File: src/rtl/add_operand_fifo_pkg.sv
// -----------------------------------------------------------------------------
// add_operand_fifo_pkg
// Shared defaults and helpers for the adder operand feeder.
//   DEFAULT_WIDTH : operand width used when a parent does not override it
//   DEFAULT_DEPTH : FIFO entries used when a parent does not override it
//   countWidth()  : occupancy counter width able to hold 0..depth inclusive
// -----------------------------------------------------------------------------
package add_operand_fifo_pkg;

  localparam int DEFAULT_WIDTH = 4;
  localparam int DEFAULT_DEPTH = 4;

  // The counter must represent the full state (count == depth), hence the +1.
  function automatic int countWidth(input int depth);
    return $clog2(depth) + 1;
  endfunction

endpackage

File: src/rtl/add_operand_fifo_if.sv
// -----------------------------------------------------------------------------
// add_operand_if
// Groups the producer handshake and the issue bus towards the adder.
//   in_valid/in_ready/in_a/in_b : producer valid/ready channel carrying (a, b)
//   A/B/en                      : registered operands and issue strobe
// Modports:
//   master : producer/observer side (drives the pair, sees ready and issue)
//   slave  : the FIFO (accepts the pair, drives ready and issue)
// -----------------------------------------------------------------------------
interface add_operand_if
  import add_operand_fifo_pkg::*;
#(
  parameter int WIDTH = DEFAULT_WIDTH
);

  logic             in_valid;
  logic             in_ready;
  logic [WIDTH-1:0] in_a;
  logic [WIDTH-1:0] in_b;
  logic [WIDTH-1:0] A;
  logic [WIDTH-1:0] B;
  logic             en;

  modport master (
    output in_valid, in_a, in_b,
    input  in_ready, A, B, en
  );

  modport slave (
    input  in_valid, in_a, in_b,
    output in_ready, A, B, en
  );

endinterface

File: src/rtl/add_operand_mem.sv
// -----------------------------------------------------------------------------
// add_operand_mem
// DEPTH x 2*WIDTH register array holding buffered operand pairs.
//   clk       : write clock
//   i_wrEn    : write strobe
//   i_wrAddr  : write slot
//   i_wrData  : packed pair {a, b}
//   i_rdAddr  : read slot
//   o_rdData  : combinational read of the addressed slot
// Storage is deliberately not reset; validity is tracked by the owner's count.
// -----------------------------------------------------------------------------
module add_operand_mem
  import add_operand_fifo_pkg::*;
#(
  parameter int WIDTH = DEFAULT_WIDTH,
  parameter int DEPTH = DEFAULT_DEPTH,
  localparam int AW   = $clog2(DEPTH)
) (
  input  logic               clk,
  input  logic               i_wrEn,
  input  logic [AW-1:0]      i_wrAddr,
  input  logic [2*WIDTH-1:0] i_wrData,
  input  logic [AW-1:0]      i_rdAddr,
  output logic [2*WIDTH-1:0] o_rdData
);

  logic [2*WIDTH-1:0] r_mem [DEPTH];

  // Single write port; contents survive reset and flush on purpose.
  always_ff @(posedge clk) begin
    if (i_wrEn) begin
      r_mem[i_wrAddr] <= i_wrData;
    end
  end

  assign o_rdData = r_mem[i_rdAddr];

endmodule

File: src/rtl/add_operand_fifo.sv
// -----------------------------------------------------------------------------
// add_operand_fifo
// Buffers operand pairs from a producer and issues one pair per cycle to the
// registered adder, as registered A/B plus a one-cycle en strobe.
//   clk    : rising-edge clock
//   rst_n  : asynchronous active-low reset
//   bus    : add_operand_if.slave (producer handshake + issue outputs)
//   hold   : downstream stall, blocks issue while high
//   flush  : synchronous clear of all buffered pairs, beats push and pop
//   count  : current occupancy, 0..DEPTH
// There is no fall-through: a pair pushed into an empty FIFO issues one edge
// later, which keeps A/B/en purely registered.
// -----------------------------------------------------------------------------
module add_operand_fifo
  import add_operand_fifo_pkg::*;
#(
  parameter int WIDTH = DEFAULT_WIDTH,
  parameter int DEPTH = DEFAULT_DEPTH,
  localparam int CW   = countWidth(DEPTH)
) (
  input  logic          clk,
  input  logic          rst_n,
  add_operand_if.slave  bus,
  input  logic          hold,
  input  logic          flush,
  output logic [CW-1:0] count
);

  localparam int AW = $clog2(DEPTH);
  localparam logic [CW-1:0] FULL_COUNT = CW'(DEPTH);

  logic [AW-1:0]      r_wrPtr;
  logic [AW-1:0]      r_rdPtr;
  logic [CW-1:0]      r_count;
  logic [WIDTH-1:0]   r_a;
  logic [WIDTH-1:0]   r_b;
  logic               r_en;
  logic               w_push;
  logic               w_pop;
  logic [2*WIDTH-1:0] w_rdData;

  // Ready comes from the registered count only, so a full FIFO refuses a pair
  // even when a pop happens on the same edge; this keeps ready off the pop path.
  assign bus.in_ready = (r_count != FULL_COUNT);

  // Qualified push/pop events; flush suppresses both.
  always_comb begin
    w_push = bus.in_valid && bus.in_ready && !flush;
    w_pop  = (r_count != '0) && !hold && !flush;
  end

  add_operand_mem #(
    .WIDTH (WIDTH),
    .DEPTH (DEPTH)
  ) u_mem (
    .clk      (clk),
    .i_wrEn   (w_push),
    .i_wrAddr (r_wrPtr),
    .i_wrData ({bus.in_a, bus.in_b}),
    .i_rdAddr (r_rdPtr),
    .o_rdData (w_rdData)
  );

  // Pointers and occupancy. DEPTH is a power of two, so the natural AW-bit
  // rollover is the modulo-DEPTH wrap.
  always_ff @(posedge clk or negedge rst_n) begin
    if (!rst_n) begin
      r_wrPtr <= '0;
      r_rdPtr <= '0;
      r_count <= '0;
    end else if (flush) begin
      r_wrPtr <= '0;
      r_rdPtr <= '0;
      r_count <= '0;
    end else begin
      if (w_push) begin
        r_wrPtr <= r_wrPtr + 1'b1;
      end
      if (w_pop) begin
        r_rdPtr <= r_rdPtr + 1'b1;
      end
      r_count <= r_count + CW'(w_push) - CW'(w_pop);
    end
  end

  // Issue register: A/B only move on a pop so the adder inputs stay stable
  // through stalls and flushes; en is a single-cycle strobe per pop.
  always_ff @(posedge clk or negedge rst_n) begin
    if (!rst_n) begin
      r_a  <= '0;
      r_b  <= '0;
      r_en <= 1'b0;
    end else if (w_pop) begin
      r_a  <= w_rdData[2*WIDTH-1:WIDTH];
      r_b  <= w_rdData[WIDTH-1:0];
      r_en <= 1'b1;
    end else begin
      r_en <= 1'b0;
    end
  end

  assign bus.A  = r_a;
  assign bus.B  = r_b;
  assign bus.en = r_en;
  assign count  = r_count;

endmodule

File: src/flat_wrapper.sv
// flat-port wrapper written by rule: the top's interface ports become plain ports
module add_operand_fifo_flat import add_operand_fifo_pkg::*;
#(
  parameter int WIDTH = DEFAULT_WIDTH,
  parameter int DEPTH = DEFAULT_DEPTH,
  localparam int CW   = countWidth(DEPTH)
)
  (clk, rst_n, hold, flush, count, bus_in_valid, bus_in_a, bus_in_b, bus_in_ready, bus_A, bus_B, bus_en);
  add_operand_if #(.WIDTH(WIDTH)) bus_i ();
  input  logic clk;
  input  logic rst_n;
  input  logic hold;
  input  logic flush;
  output logic [CW-1:0] count;
  input wire logic [$bits(bus_i.in_valid)-1:0] bus_in_valid;
  input wire logic [$bits(bus_i.in_a)-1:0] bus_in_a;
  input wire logic [$bits(bus_i.in_b)-1:0] bus_in_b;
  output wire logic [$bits(bus_i.in_ready)-1:0] bus_in_ready;
  output wire logic [$bits(bus_i.A)-1:0] bus_A;
  output wire logic [$bits(bus_i.B)-1:0] bus_B;
  output wire logic [$bits(bus_i.en)-1:0] bus_en;
  assign bus_i.in_valid = bus_in_valid;
  assign bus_i.in_a = bus_in_a;
  assign bus_i.in_b = bus_in_b;
  assign bus_in_ready = bus_i.in_ready;
  assign bus_A = bus_i.A;
  assign bus_B = bus_i.B;
  assign bus_en = bus_i.en;
  add_operand_fifo #(.WIDTH(WIDTH), .DEPTH(DEPTH)) u_core (.clk(clk), .rst_n(rst_n), .bus(bus_i), .hold(hold), .flush(flush), .count(count));
endmodule
File: config.mk
export PLATFORM = ihp-sg13g2
export DESIGN_NAME = add_operand_fifo_flat
export DESIGN_NICKNAME = d
export VERILOG_FILES = /design/src/rtl/add_operand_fifo_pkg.sv /design/src/rtl/add_operand_fifo_if.sv /design/src/rtl/add_operand_mem.sv /design/src/rtl/add_operand_fifo.sv /design/src/flat_wrapper.sv
export SDC_FILE = /design/constraint.sdc
export NUM_CORES = 1
export LEC_CHECK = 0
export BUFFER_PORTS_ARGS = -buffer_cell sg13g2_buf_2
export CAP_MARGIN = 30
export CORE_UTILIZATION = 57
export DETAILED_ROUTE_END_ITERATION = 12
export PLACE_DENSITY_LB_ADDON = 0.3
export SKIP_CTS_REPAIR_TIMING = 1
export SLEW_MARGIN = 0
export SYNTH_ARGS = -nofsm -noshare
export SYNTH_HDL_FRONTEND = slang
export SYNTH_HIERARCHICAL = 1
export SYNTH_SLANG_ARGS = --single-unit
File: constraint.sdc
create_clock -name clk -period 1.4 [get_ports clk]
set_input_delay 0.14 -clock clk [delete_from_list [all_inputs] [get_ports clk]]
set_output_delay 0.14 -clock clk [all_outputs]
set_load 0.05 [all_outputs]
==> results.md, run 1 <==
- Die Span Y: 119 µm
- DR vias: 1398
- CTS sink cnt: 48
- Crit path buf inv count: 2
- Synthesized area: 4050 µm²
- Fmax: around 0.77 GHz
- Number of max-fanout violations in the final report: 0
- Final Cell Area: 4680 µm²
- DR WL/cell: about 27 µm
- Area after DPL: approximately 4500 µm²
- Cells after DPL: 221
- Largest stage delay on the critical path: around 0.26 ns
- Slowest cell on the critical path: dfrbpq_1
- Global-route usage over all layers: 6.43%
- Io pins: 26
- RSZ-0062 raised after global routing: false
- Yosys top cell by area: dfrbpq_1
- Commonest non-fill, non-tap cell in the layout: dfrbpq_1
- Routed WL: between 6 and 7 mm
- Register-to-Register Path Depth: 7
- Crit Path Class: flop to flop
- FF+latch count, synth: between 40 and 50
- Area grow syn2layout: 15.7%
- Maximum Capacitance Violations: 0
- Number of library cell types mapped by synthesis: 29
- Post-route setup TNS: 0 ns
- Residual DRC: 0
- Leak pwr: around 150 nW
- Fin crit share: 92.6%
- Max Root-Sink Buffers: 2
- Critical Path Start: u_core/count[1]
- Root buffer cell: buf_4
- Critical Path Sink: u_core/u_mem/r_mem[1][4]
- Starting Density: 60.7%
- Most used flip-flop cell after synthesis: dfrbpq_1
- Post-route insts no fill: roughly 240
- Top cell type's share of synthesized area: 58.1%
- Critical Path End Type: flop
- Synth area leaders: dfrbpq_1, mux2_1, mux4_1
- Most frequent cells in the layout: dfrbpq_1, mux2_1, tiehi, buf_2, buf_1
- Worst Skew: 0.00344 ns
- R2R setup slack: between 0.1 and 0.15 ns
- Peak VDD IR: between 8000 and 9000 µV
- Fin. Hold Viols: 0
- Worst R2R End: u_core/u_mem/r_mem[1][4]
- CP startpoint kind: flop
- Tap cells: 0
- CTS tree: done
- WP data arrival: approximately 1.4 ns
- Fin. max-slew vios: 0
- Drt pass-1 iters: 4
- First-pass GRT wire length: between 9 and 10 mm
- Crit path depth: 7
- Worst-Skew Late Latency: approximately 0.23 ns
- Clock transition at the registers of the reported paths: 0.05 ns
- # diodes: 0
- Seq/Total Area, Yosys: around 58%
- Avg Cell Area, Syn: ~26 µm²
- Worst slew pin tran: between 0.2 and 0.3 ns
- Clock H-tree levels: 3
- Num CTS Buffers: 9
- Fillers: 298
- Slew HR: between 80% and 90%
- Final-stage net count: 245
- Initial DRC Count: 76
- GPL Wtd Cong: around 0.47
- Power per cell area: just under 800 nW/µm²
- Row cnt: 21
- Antenna Nets Post-Route: 0
- Initial antenna violation count: 0
- Cells after Synth: 158
- R2R Path Start: u_core/count[1]
- Crit path max-delay family: simple AND/OR/NAND/NOR gates
- Vias/cell: about 6
- Tmin final: 1.30 ns
- Final setup fails: 0
- Post-DP HPWL: roughly 4.8 mm
- Critical path peak fanout: 8
- Die Wd: roughly 120 µm
- Vias in the first global route: ~1.5k
- Outcome: finished clean
- Total core area: roughly 6700 µm²
- Hold Path Class: input pin to asynchronous set/reset pin
- Die area: 14200 µm²
- Port bufs: 25
- Total grt overflow: 0
- Share of cells above drive strength 1: ~19%
- CP required: between 1.5 and 2 ns
- Pin count of the biggest net entering global routing: 9
- Crit-path cells: nor2_1 > a21oi_1 > and2_1 > inv_4 > nor3_2 > buf_2 > mux2_1
- Synth warn: 5
[sequential cells by signal, summed over array words and instances (netlist names)]
register and cells:
u_core/u_mem/r_mem 32, u_core/bus.A 4, u_core/bus.B 4, u_core/count 3, u_core/r_rdPtr 2, u_core/r_wrPtr 2
u_core/bus.en 1
[cell families (layout without fill, tap and decap cells)]
family	after synthesis	count (layout)	synth area share, %
multiplexers	50	50	26.3
flip-flops	48	48	58.1
AO/OA/AOI/OAI	12	12	3.18
AND/OR/NAND/NOR	29	29	7.39
XOR/XNOR	1	1	0.358
other	1	32	0.179
buffers and inverters	17	65	4.48
[worst reg2reg max path: stages, from the launching register on]
cell      delay [ns]
dfrbpq_1        0.26
nor2_1          0.10
a21oi_1         0.14
and2_1          0.17
inv_4           0.04
nor3_2          0.08
buf_2           0.18
mux2_1          0.20
[cell usage after synthesis, drive strengths merged, types with 2 or more instances]
library cell / count
nor2: 4
a21oi: 4
mux4: 8
nor3: 4
nand2: 4
nor4: 2
nand3: 3
a221oi: 3
nor2b: 2
and2: 2
or3: 3
inv: 7
buf: 10
nand3b: 2
dfrbpq: 48
mux2: 42
o21ai: 4
nand2b: 2
[through the flow]
stage	hold WS [ns]	utilization (%)	total power, mW	worst slack (ns)
after CTS	0.0787	70.2	3.76	0.112
after floorplan	0.237	-	2.96	0.0424
after global placement	0.308	67.5	3.14	0.204
final	0.0848	70.3	3.73	0.104
after global routing	0.0640	70.3	3.88	0.0183
after detailed placement	0.309	67.5	3.17	0.131
[report_power, final]
part,internal [mW],total [mW],switching (mW)
combinational,0.324,0.671,0.347
clock,0.292,0.584,0.292
sequential,2.34,2.47,0.134
[layer usage]
layer	share of wire (%)	routed length, µm	vias up	global-route usage [%]
Metal5	0	0	-	0
Metal4	1.7	107	0	0
Metal2	57	3600	625	17.0
Metal3	41	2620	36	9.61
Metal1	-	-	737	-
[worst min path at each step]
stage	slack, ns	cells past startpoint	start	to
finish	0.08	1	rst_n	u_core/count[1]
floorplan	0.24	0	rst_n	u_core/bus.A[0]
global placement	0.31	1	u_core/bus.A[2]	u_core/bus.A[2]
CTS	0.08	1	rst_n	u_core/count[1]
detailed placement	0.31	1	u_core/bus.A[3]	u_core/bus.A[3]
global route	0.06	1	rst_n	u_core/count[1]
[final cells by class]
class	count	area [µm²]	share of cell area, %
multi-input cells	92	1510	32.2
tie cells	32	232	4.96
repair buffers	42	363	7.75
flip-flops and latches	48	2350	50.2
inverters	7	45.4	0.968
clock buffers	16	181	3.87
Note: power is estimated with default switching activity, not from simulation.
==> run 2: changes to the inputs <==
Settings changed: GPL_TIMING_DRIVEN from default to 0.
==> run 2 against run 1 <==
  * Sequential share of layout area shrank 1.1 points
  * Sequential power is essentially flat
  * Maximum frequency shrank 2.4%
  * Sequential cell count is the same
  * Final area grew 2.2%
  * Critical endpoint is now u_core/u_mem/r_mem[1][2]
  * Combinational power grew 2%
  * Die area is the same
  * Hold slack lost 0.031 ns
  * Critical path depth grew 2
  * Register-to-register slack lost 0.03 ns
==> results.md, run 2 (same netlist as run 1, synthesis figures left out) <==
- Outcome: finished clean
- Max Root-Sink Buffers: 2
- Crit path buf inv count: 4
- Crit Path Class: flop to flop
- Fin worst setup slack: 0.0712 ns
- Global-route usage over all layers: between 6 and 7%
- Sw frac: 20.8%
- GPL Wtd Cong: about 0.47
- Fin. Hold Viols: 0
- Post-route setup TNS: 0 ns
- Leak pwr: approximately 150 nW
- CP required: about 1.5 ns
- WL Metal4: between 80 and 90 µm
- Slowest cell on the critical path: dfrbpq_2
- First-pass GRT wire length: 10.2 mm
- Root buffer cell: buf_4
- Die Wd: between 100 and 150 µm
- Hold Crit Start: flush
- Die area: ~14000 µm²
- Commonest non-fill, non-tap cell in the layout: dfrbpq_1
- WP data arrival: ~1.4 ns
- Metal2 wire length: roughly 3.8 mm
- Starting Density: 60.7%
- CTS tree: done
- Tap cells: 0
- # diodes: 0
- Switching power: approximately 0.78 mW
- Busiest grt layer: Metal2
- Worst Skew: between 0.005 and 0.006 ns
- Final Core Density: 71.8%
- Tmin final: about 1.3 ns
- Peak VDD IR: 5500 µV
- Metal4 global-route usage: 0%
- R2R setup slack: between 0.07 and 0.08 ns
- Clock transition at the registers of the reported paths: roughly 0.050 ns
- Pin count of the biggest net entering global routing: 9
- DR vias: around 1.4k
- Worst-Skew Late Latency: 0.22 ns
- Fillers: 289
- Comb power frac: approximately 18%
- GR Util Metal2: between 15 and 20%
- Total grt overflow: 0
- Clock H-tree levels: 3
- Metal3 GRT Util: under 10%
- Row cnt: 21
- Share of cells above drive strength 1: between 20 and 25%
- Vias in the first global route: 1547
- R2R Path Start: u_core/count[0]
- Num CTS Buffers: 9
- CP startpoint kind: flop
- Metal3 WL: approximately 2.6 mm
- Hold worst-path end: u_core/r_rdPtr[0]
- Final-stage net count: 246
- Crit-path cells: buf_2 > buf_2 > nor2_1 > a21oi_1 > and2_2 > inv_4 > nor3_2 > buf_8 > mux2_1
- CTS sink cnt: 48
- Hold path depth: 2
- Vias/cell: 5.97
- Area grow syn2layout: 18.3%
- Clk pwr share: between 10% and 20%
- Hold Path Class: input pin to flop
- Power per cell area: about 800 nW/µm²
- Routed WL: approximately 6.4 mm
- DP Worst Slack: -0.250 ns
- Multi-input gate area: between 1500 and 2000 µm²
- Initial DRC Count: just under 100
- Drt pass-1 iters: 4
- Critical Path End Type: flop
- Most frequent cells in the layout: dfrbpq_1, mux2_1, tiehi, buf_2, buf_1
- DR WL/cell: ~27 µm
- Int Power: 2.96 mW
- Fmax: 0.753 GHz
- Maximum Capacitance Violations: 0
- Initial antenna violation count: 0
- Die Span Y: around 120 µm
- Number of max-fanout violations in the final report: 0
- Critical path peak fanout: 8
- Total core area: between 6000 and 7000 µm²
- Worst R2R End: u_core/u_mem/r_mem[1][2]
- Worst slew pin tran: approximately 0.27 ns
- Antenna Nets Post-Route: 0
- Final setup fails: 0
- Slew HR: roughly nine tenths
- Register-to-Register Path Depth: 9
- Io pins: 26
- Largest stage delay on the critical path: around 0.20 ns
- Reg with most FFs: u_core/u_mem/r_mem
- Register Area: roughly 2400 µm²
- Post-DP HPWL: 4.76 mm
- Residual DRC: 0
- Number of flip-flops under the largest register name: 32
- Most numerous cell on the critical path: buf_2
- Port bufs: 23
- Fin. max-slew vios: 0
- Fin crit share: 94.9%
- Flop pwr share: 65.9%
- Crit path max-delay family: buffers and inverters
-- run 2: cell count changes in the layout (fill, tap and decap cells not counted), sizes merged --
cell,before,now
buf,58,59
-- run 2: how the worst max path moves through the flow --
stage | startpoint | to | slack, ns | depth (start not counted)
floorplan | u_core/count[0] | u_core/u_mem/r_mem[1][0] | 0.04 | 7
global placement | u_core/count[0] | u_core/u_mem/r_mem[1][0] | -0.05 | 7
detailed placement | u_core/count[0] | u_core/u_mem/r_mem[1][2] | -0.25 | 8
CTS | u_core/count[0] | u_core/u_mem/r_mem[1][2] | -0.26 | 8
global route | u_core/count[0] | u_core/u_mem/r_mem[0][0] | -0.006 | 9
finish | u_core/count[0] | u_core/u_mem/r_mem[1][2] | 0.07 | 9
-- run 2: layout make-up --
| class | count | share of cell area [%] |
|---|---|---|
| timing repair buffer | 34 | 6.93 |
| multi-input combinational | 92 | 31.6 |
| tie | 32 | 4.85 |
| inverter | 7 | 0.947 |
| sequential | 48 | 49.1 |
| buffer | 9 | 2.80 |
| clock buffer | 16 | 3.79 |
-- run 2: layer usage --
layer	vias up	share of wire, %
Metal1	747	-
Metal2	650	59
Metal3	22	40
Metal4	2	1.3
Metal5	-	0.11
-- run 2: through the flow --
step	power (mW)	std cells	instance area (µm²)	hold slack [ns]
after floorplan	2.96	189	4280	0.237
after global placement	3.13	212	4490	0.298
after detailed placement	3.17	220	4540	0.283
after CTS	3.75	236	4720	0.0447
after global routing	3.89	238	4790	0.0311
final	3.74	238	4790	0.0535
-- run 2: power groups by stage --
| stage | Sequential, mW | Combinational, mW | Clock, mW |
|---|---|---|---|
| floorplan | 2.64 | 0.320 | 0 |
| global placement | 2.47 | 0.660 | 0 |
| detailed placement | 2.49 | 0.681 | 0 |
| CTS | 2.47 | 0.685 | 0.598 |
| global route | 2.50 | 0.737 | 0.652 |
| finish | 2.47 | 0.687 | 0.589 |
==> run 3: changes to the inputs <==
Settings changed: GPL_TIMING_DRIVEN 0 to default, SETUP_SLACK_MARGIN from default to 0.1.
==> run 3 against run 2 <==
  * Sequential cell count unchanged
  * Die area unchanged
  * Critical path depth decreased by 2
  * Clock power decreased by 2%
  * Worst setup slack improved by 0.12 ns
  * Largest cell class unchanged
  * Largest power group unchanged
  * Combinational power decreased by 2%
  * Clock skew decreased by 0.0013 ns
  * Clock-buffer cell count decreased by 1
==> results.md, run 3 (same netlist as run 1, synthesis figures left out) <==
- CTS tree: done
- Clock transition at the registers of the reported paths: 0.05 ns
- Tap cells: 0
- # diodes: 0
- Residual DRC: 0
- Crit Path Class: flop to flop
- Io pins: 26
- Critical path peak fanout: 6
- Total Power: roughly 3.7 mW
- R2R setup slack: 0.19 ns
- Share of cells above drive strength 1: about a fifth
- Fillers: approximately 290
- Crit path max-delay family: simple AND/OR/NAND/NOR gates
- Pin count of the biggest net entering global routing: 9
- Total grt overflow: 0
- Vias in the first global route: approximately 1.5k
- Starting Density: 60.7%
- Peak VDD IR: between 6000 and 7000 µV
- Leak pwr: between 150 and 200 nW
- Maximum Capacitance Violations: 0
- Max Root-Sink Buffers: 2
- First-pass GRT wire length: 9.86 mm
- Final setup fails: 0
- Busiest grt layer: Metal2
- Register-to-Register Path Depth: 7
- R2R Path Start: u_core/count[0]
- Worst-Skew Late Latency: 0.23 ns
- GR Util Metal2: between 10% and 20%
- Outcome: finished clean
- Fin crit share: between 80% and 90%
- Slowest cell on the critical path: dfrbpq_2
- DR WL/cell: about 27 µm
- Fin. Hold Viols: 0
- Metal3 GRT Util: 9.02%
- Hold Path Class: input pin to asynchronous set/reset pin
- Slew HR: between 90% and 100%
- Metal4 global-route usage: less than 1%
- Num CTS Buffers: 9
- Die Span Y: around 120 µm
- CP startpoint kind: flop
- Crit-path cells: nor2_1 > a21oi_1 > and2_2 > inv_4 > nor3_2 > buf_4 > mux2_1
- Die area: 14200 µm²
- Power per cell area: 792 nW/µm²
- Worst Skew: approximately 0.0043 ns
- Most frequent cells in the layout: dfrbpq_1, mux2_1, tiehi, buf_2, buf_1
- Clk pwr share: ~16%
- Worst R2R End: u_core/u_mem/r_mem[0][6]
- Drt pass-1 iters: 4
- Die Wd: between 100 and 150 µm
- Final Cell Area: about 4700 µm²
- Root buffer cell: buf_4
- Clock H-tree levels: 3
- Crit path buf inv count: 2
- WP data arrival: about 1.3 ns
- Largest stage delay on the critical path: between 0.2 and 0.25 ns
- RSZ-0062 raised after global routing: false
- Post-DP HPWL: around 4.8 mm
- Initial antenna violation count: 0
- Tmin final: 1.21 ns
- Commonest non-fill, non-tap cell in the layout: dfrbpq_1
- Fin. max-slew vios: 0
- Fmax: a little over 0.8 GHz
- Area after DPL: between 4000 and 5000 µm²
- Final-stage net count: 244
- Area grow syn2layout: 16.1%
- DR vias: roughly 1.4k
- CTS sink cnt: 48
- Global-route usage over all layers: under 10%
- Flop pwr share: between 60 and 70%
- Switching power: between 0.7 and 0.8 mW
- Vias/cell: between 5 and 6
- Antenna Nets Post-Route: 0
- CP required: ~1.5 ns
- Port bufs: 25
- Row cnt: 21
- Critical Path End Type: flop
- Post-route setup TNS: 0 ns
- Reg with most FFs: u_core/u_mem/r_mem
- Number of max-fanout violations in the final report: 0
- Total core area: approximately 6700 µm²
- Comb power frac: between 10% and 20%
- Worst slew pin tran: around 0.24 ns
- Sw frac: just over 20%
- GPL Wtd Cong: a little over 0.5
- Initial DRC Count: 109
- Number of flip-flops under the largest register name: 32
- Int Power: just under 3 mW
- Routed WL: between 6 and 7 mm
==> run 3: cell count changes in the layout (fill, tap and decap cells not counted), sizes merged <==
cell,change
buf,-3
==> run 3: power groups by stage <==
stage	Clock [mW]	Combinational, mW	Sequential, mW
final	0.579	0.676	2.47
after global routing	0.657	0.721	2.50
after CTS	0.599	0.676	2.48
after detailed placement	0	0.671	2.50
after global placement	0	0.657	2.48
after floorplan	0	0.323	2.64
==> run 3: per-stage QoR <==
stage / utilization (%) / worst slack [ns] / instances / hold WS [ns]
6_report: 70.5 / 0.187 / 235 / 0.0874
5_1_grt: 70.5 / 0.106 / 235 / 0.0608
4_1_cts: 69.4 / -0.00839 / 230 / 0.0787
3_5_place_dp: 66.8 / 0.0244 / 215 / 0.310
3_3_place_gp: 66.8 / 0.0444 / 215 / 0.308
2_1_floorplan: - / 0.106 / 189 / 0.237
==> run 3: how the worst max path moves through the flow <==
stage	depth (start not counted)	slack, ns	to	start
after floorplan	7	0.11	u_core/u_mem/r_mem[1][0]	u_core/count[0]
final	7	0.19	u_core/u_mem/r_mem[0][6]	u_core/count[0]
after global placement	5	0.04	u_core/u_mem/r_mem[2][4]	u_core/count[0]
after global routing	7	0.11	u_core/u_mem/r_mem[0][6]	u_core/count[1]
after detailed placement	5	0.02	u_core/u_mem/r_mem[2][1]	u_core/count[1]
after CTS	5	-0.008	u_core/u_mem/r_mem[2][3]	u_core/count[0]
==> run 3: metal layers <==
layer | part of all wire, % | vias up | wire length, µm
Metal1 | - | 733 | -
Metal2 | 54 | 606 | 3500
Metal3 | 38 | 63 | 2460
Metal4 | 6.8 | 2 | 435
Metal5 | 0.62 | - | 40
==> run 3: worst register-to-register path, stage delays in order, from the launching register on <==
cell	delay (ns)
dfrbpq_2	0.23
nor2_1	0.09
a21oi_1	0.14
and2_2	0.17
inv_4	0.04
nor3_2	0.12
buf_4	0.16
mux2_1	0.17
==> run 3: area by class of cell <==
class	instances	area (µm²)	area share, %
Sequential cell	48	2360	50.1
Multi-Input combinational cell	92	1510	32.1
Timing Repair Buffer	41	385	8.18
Tie cell	32	232	4.94
Clock buffer	15	174	3.70
Inverter	7	45.4	0.965
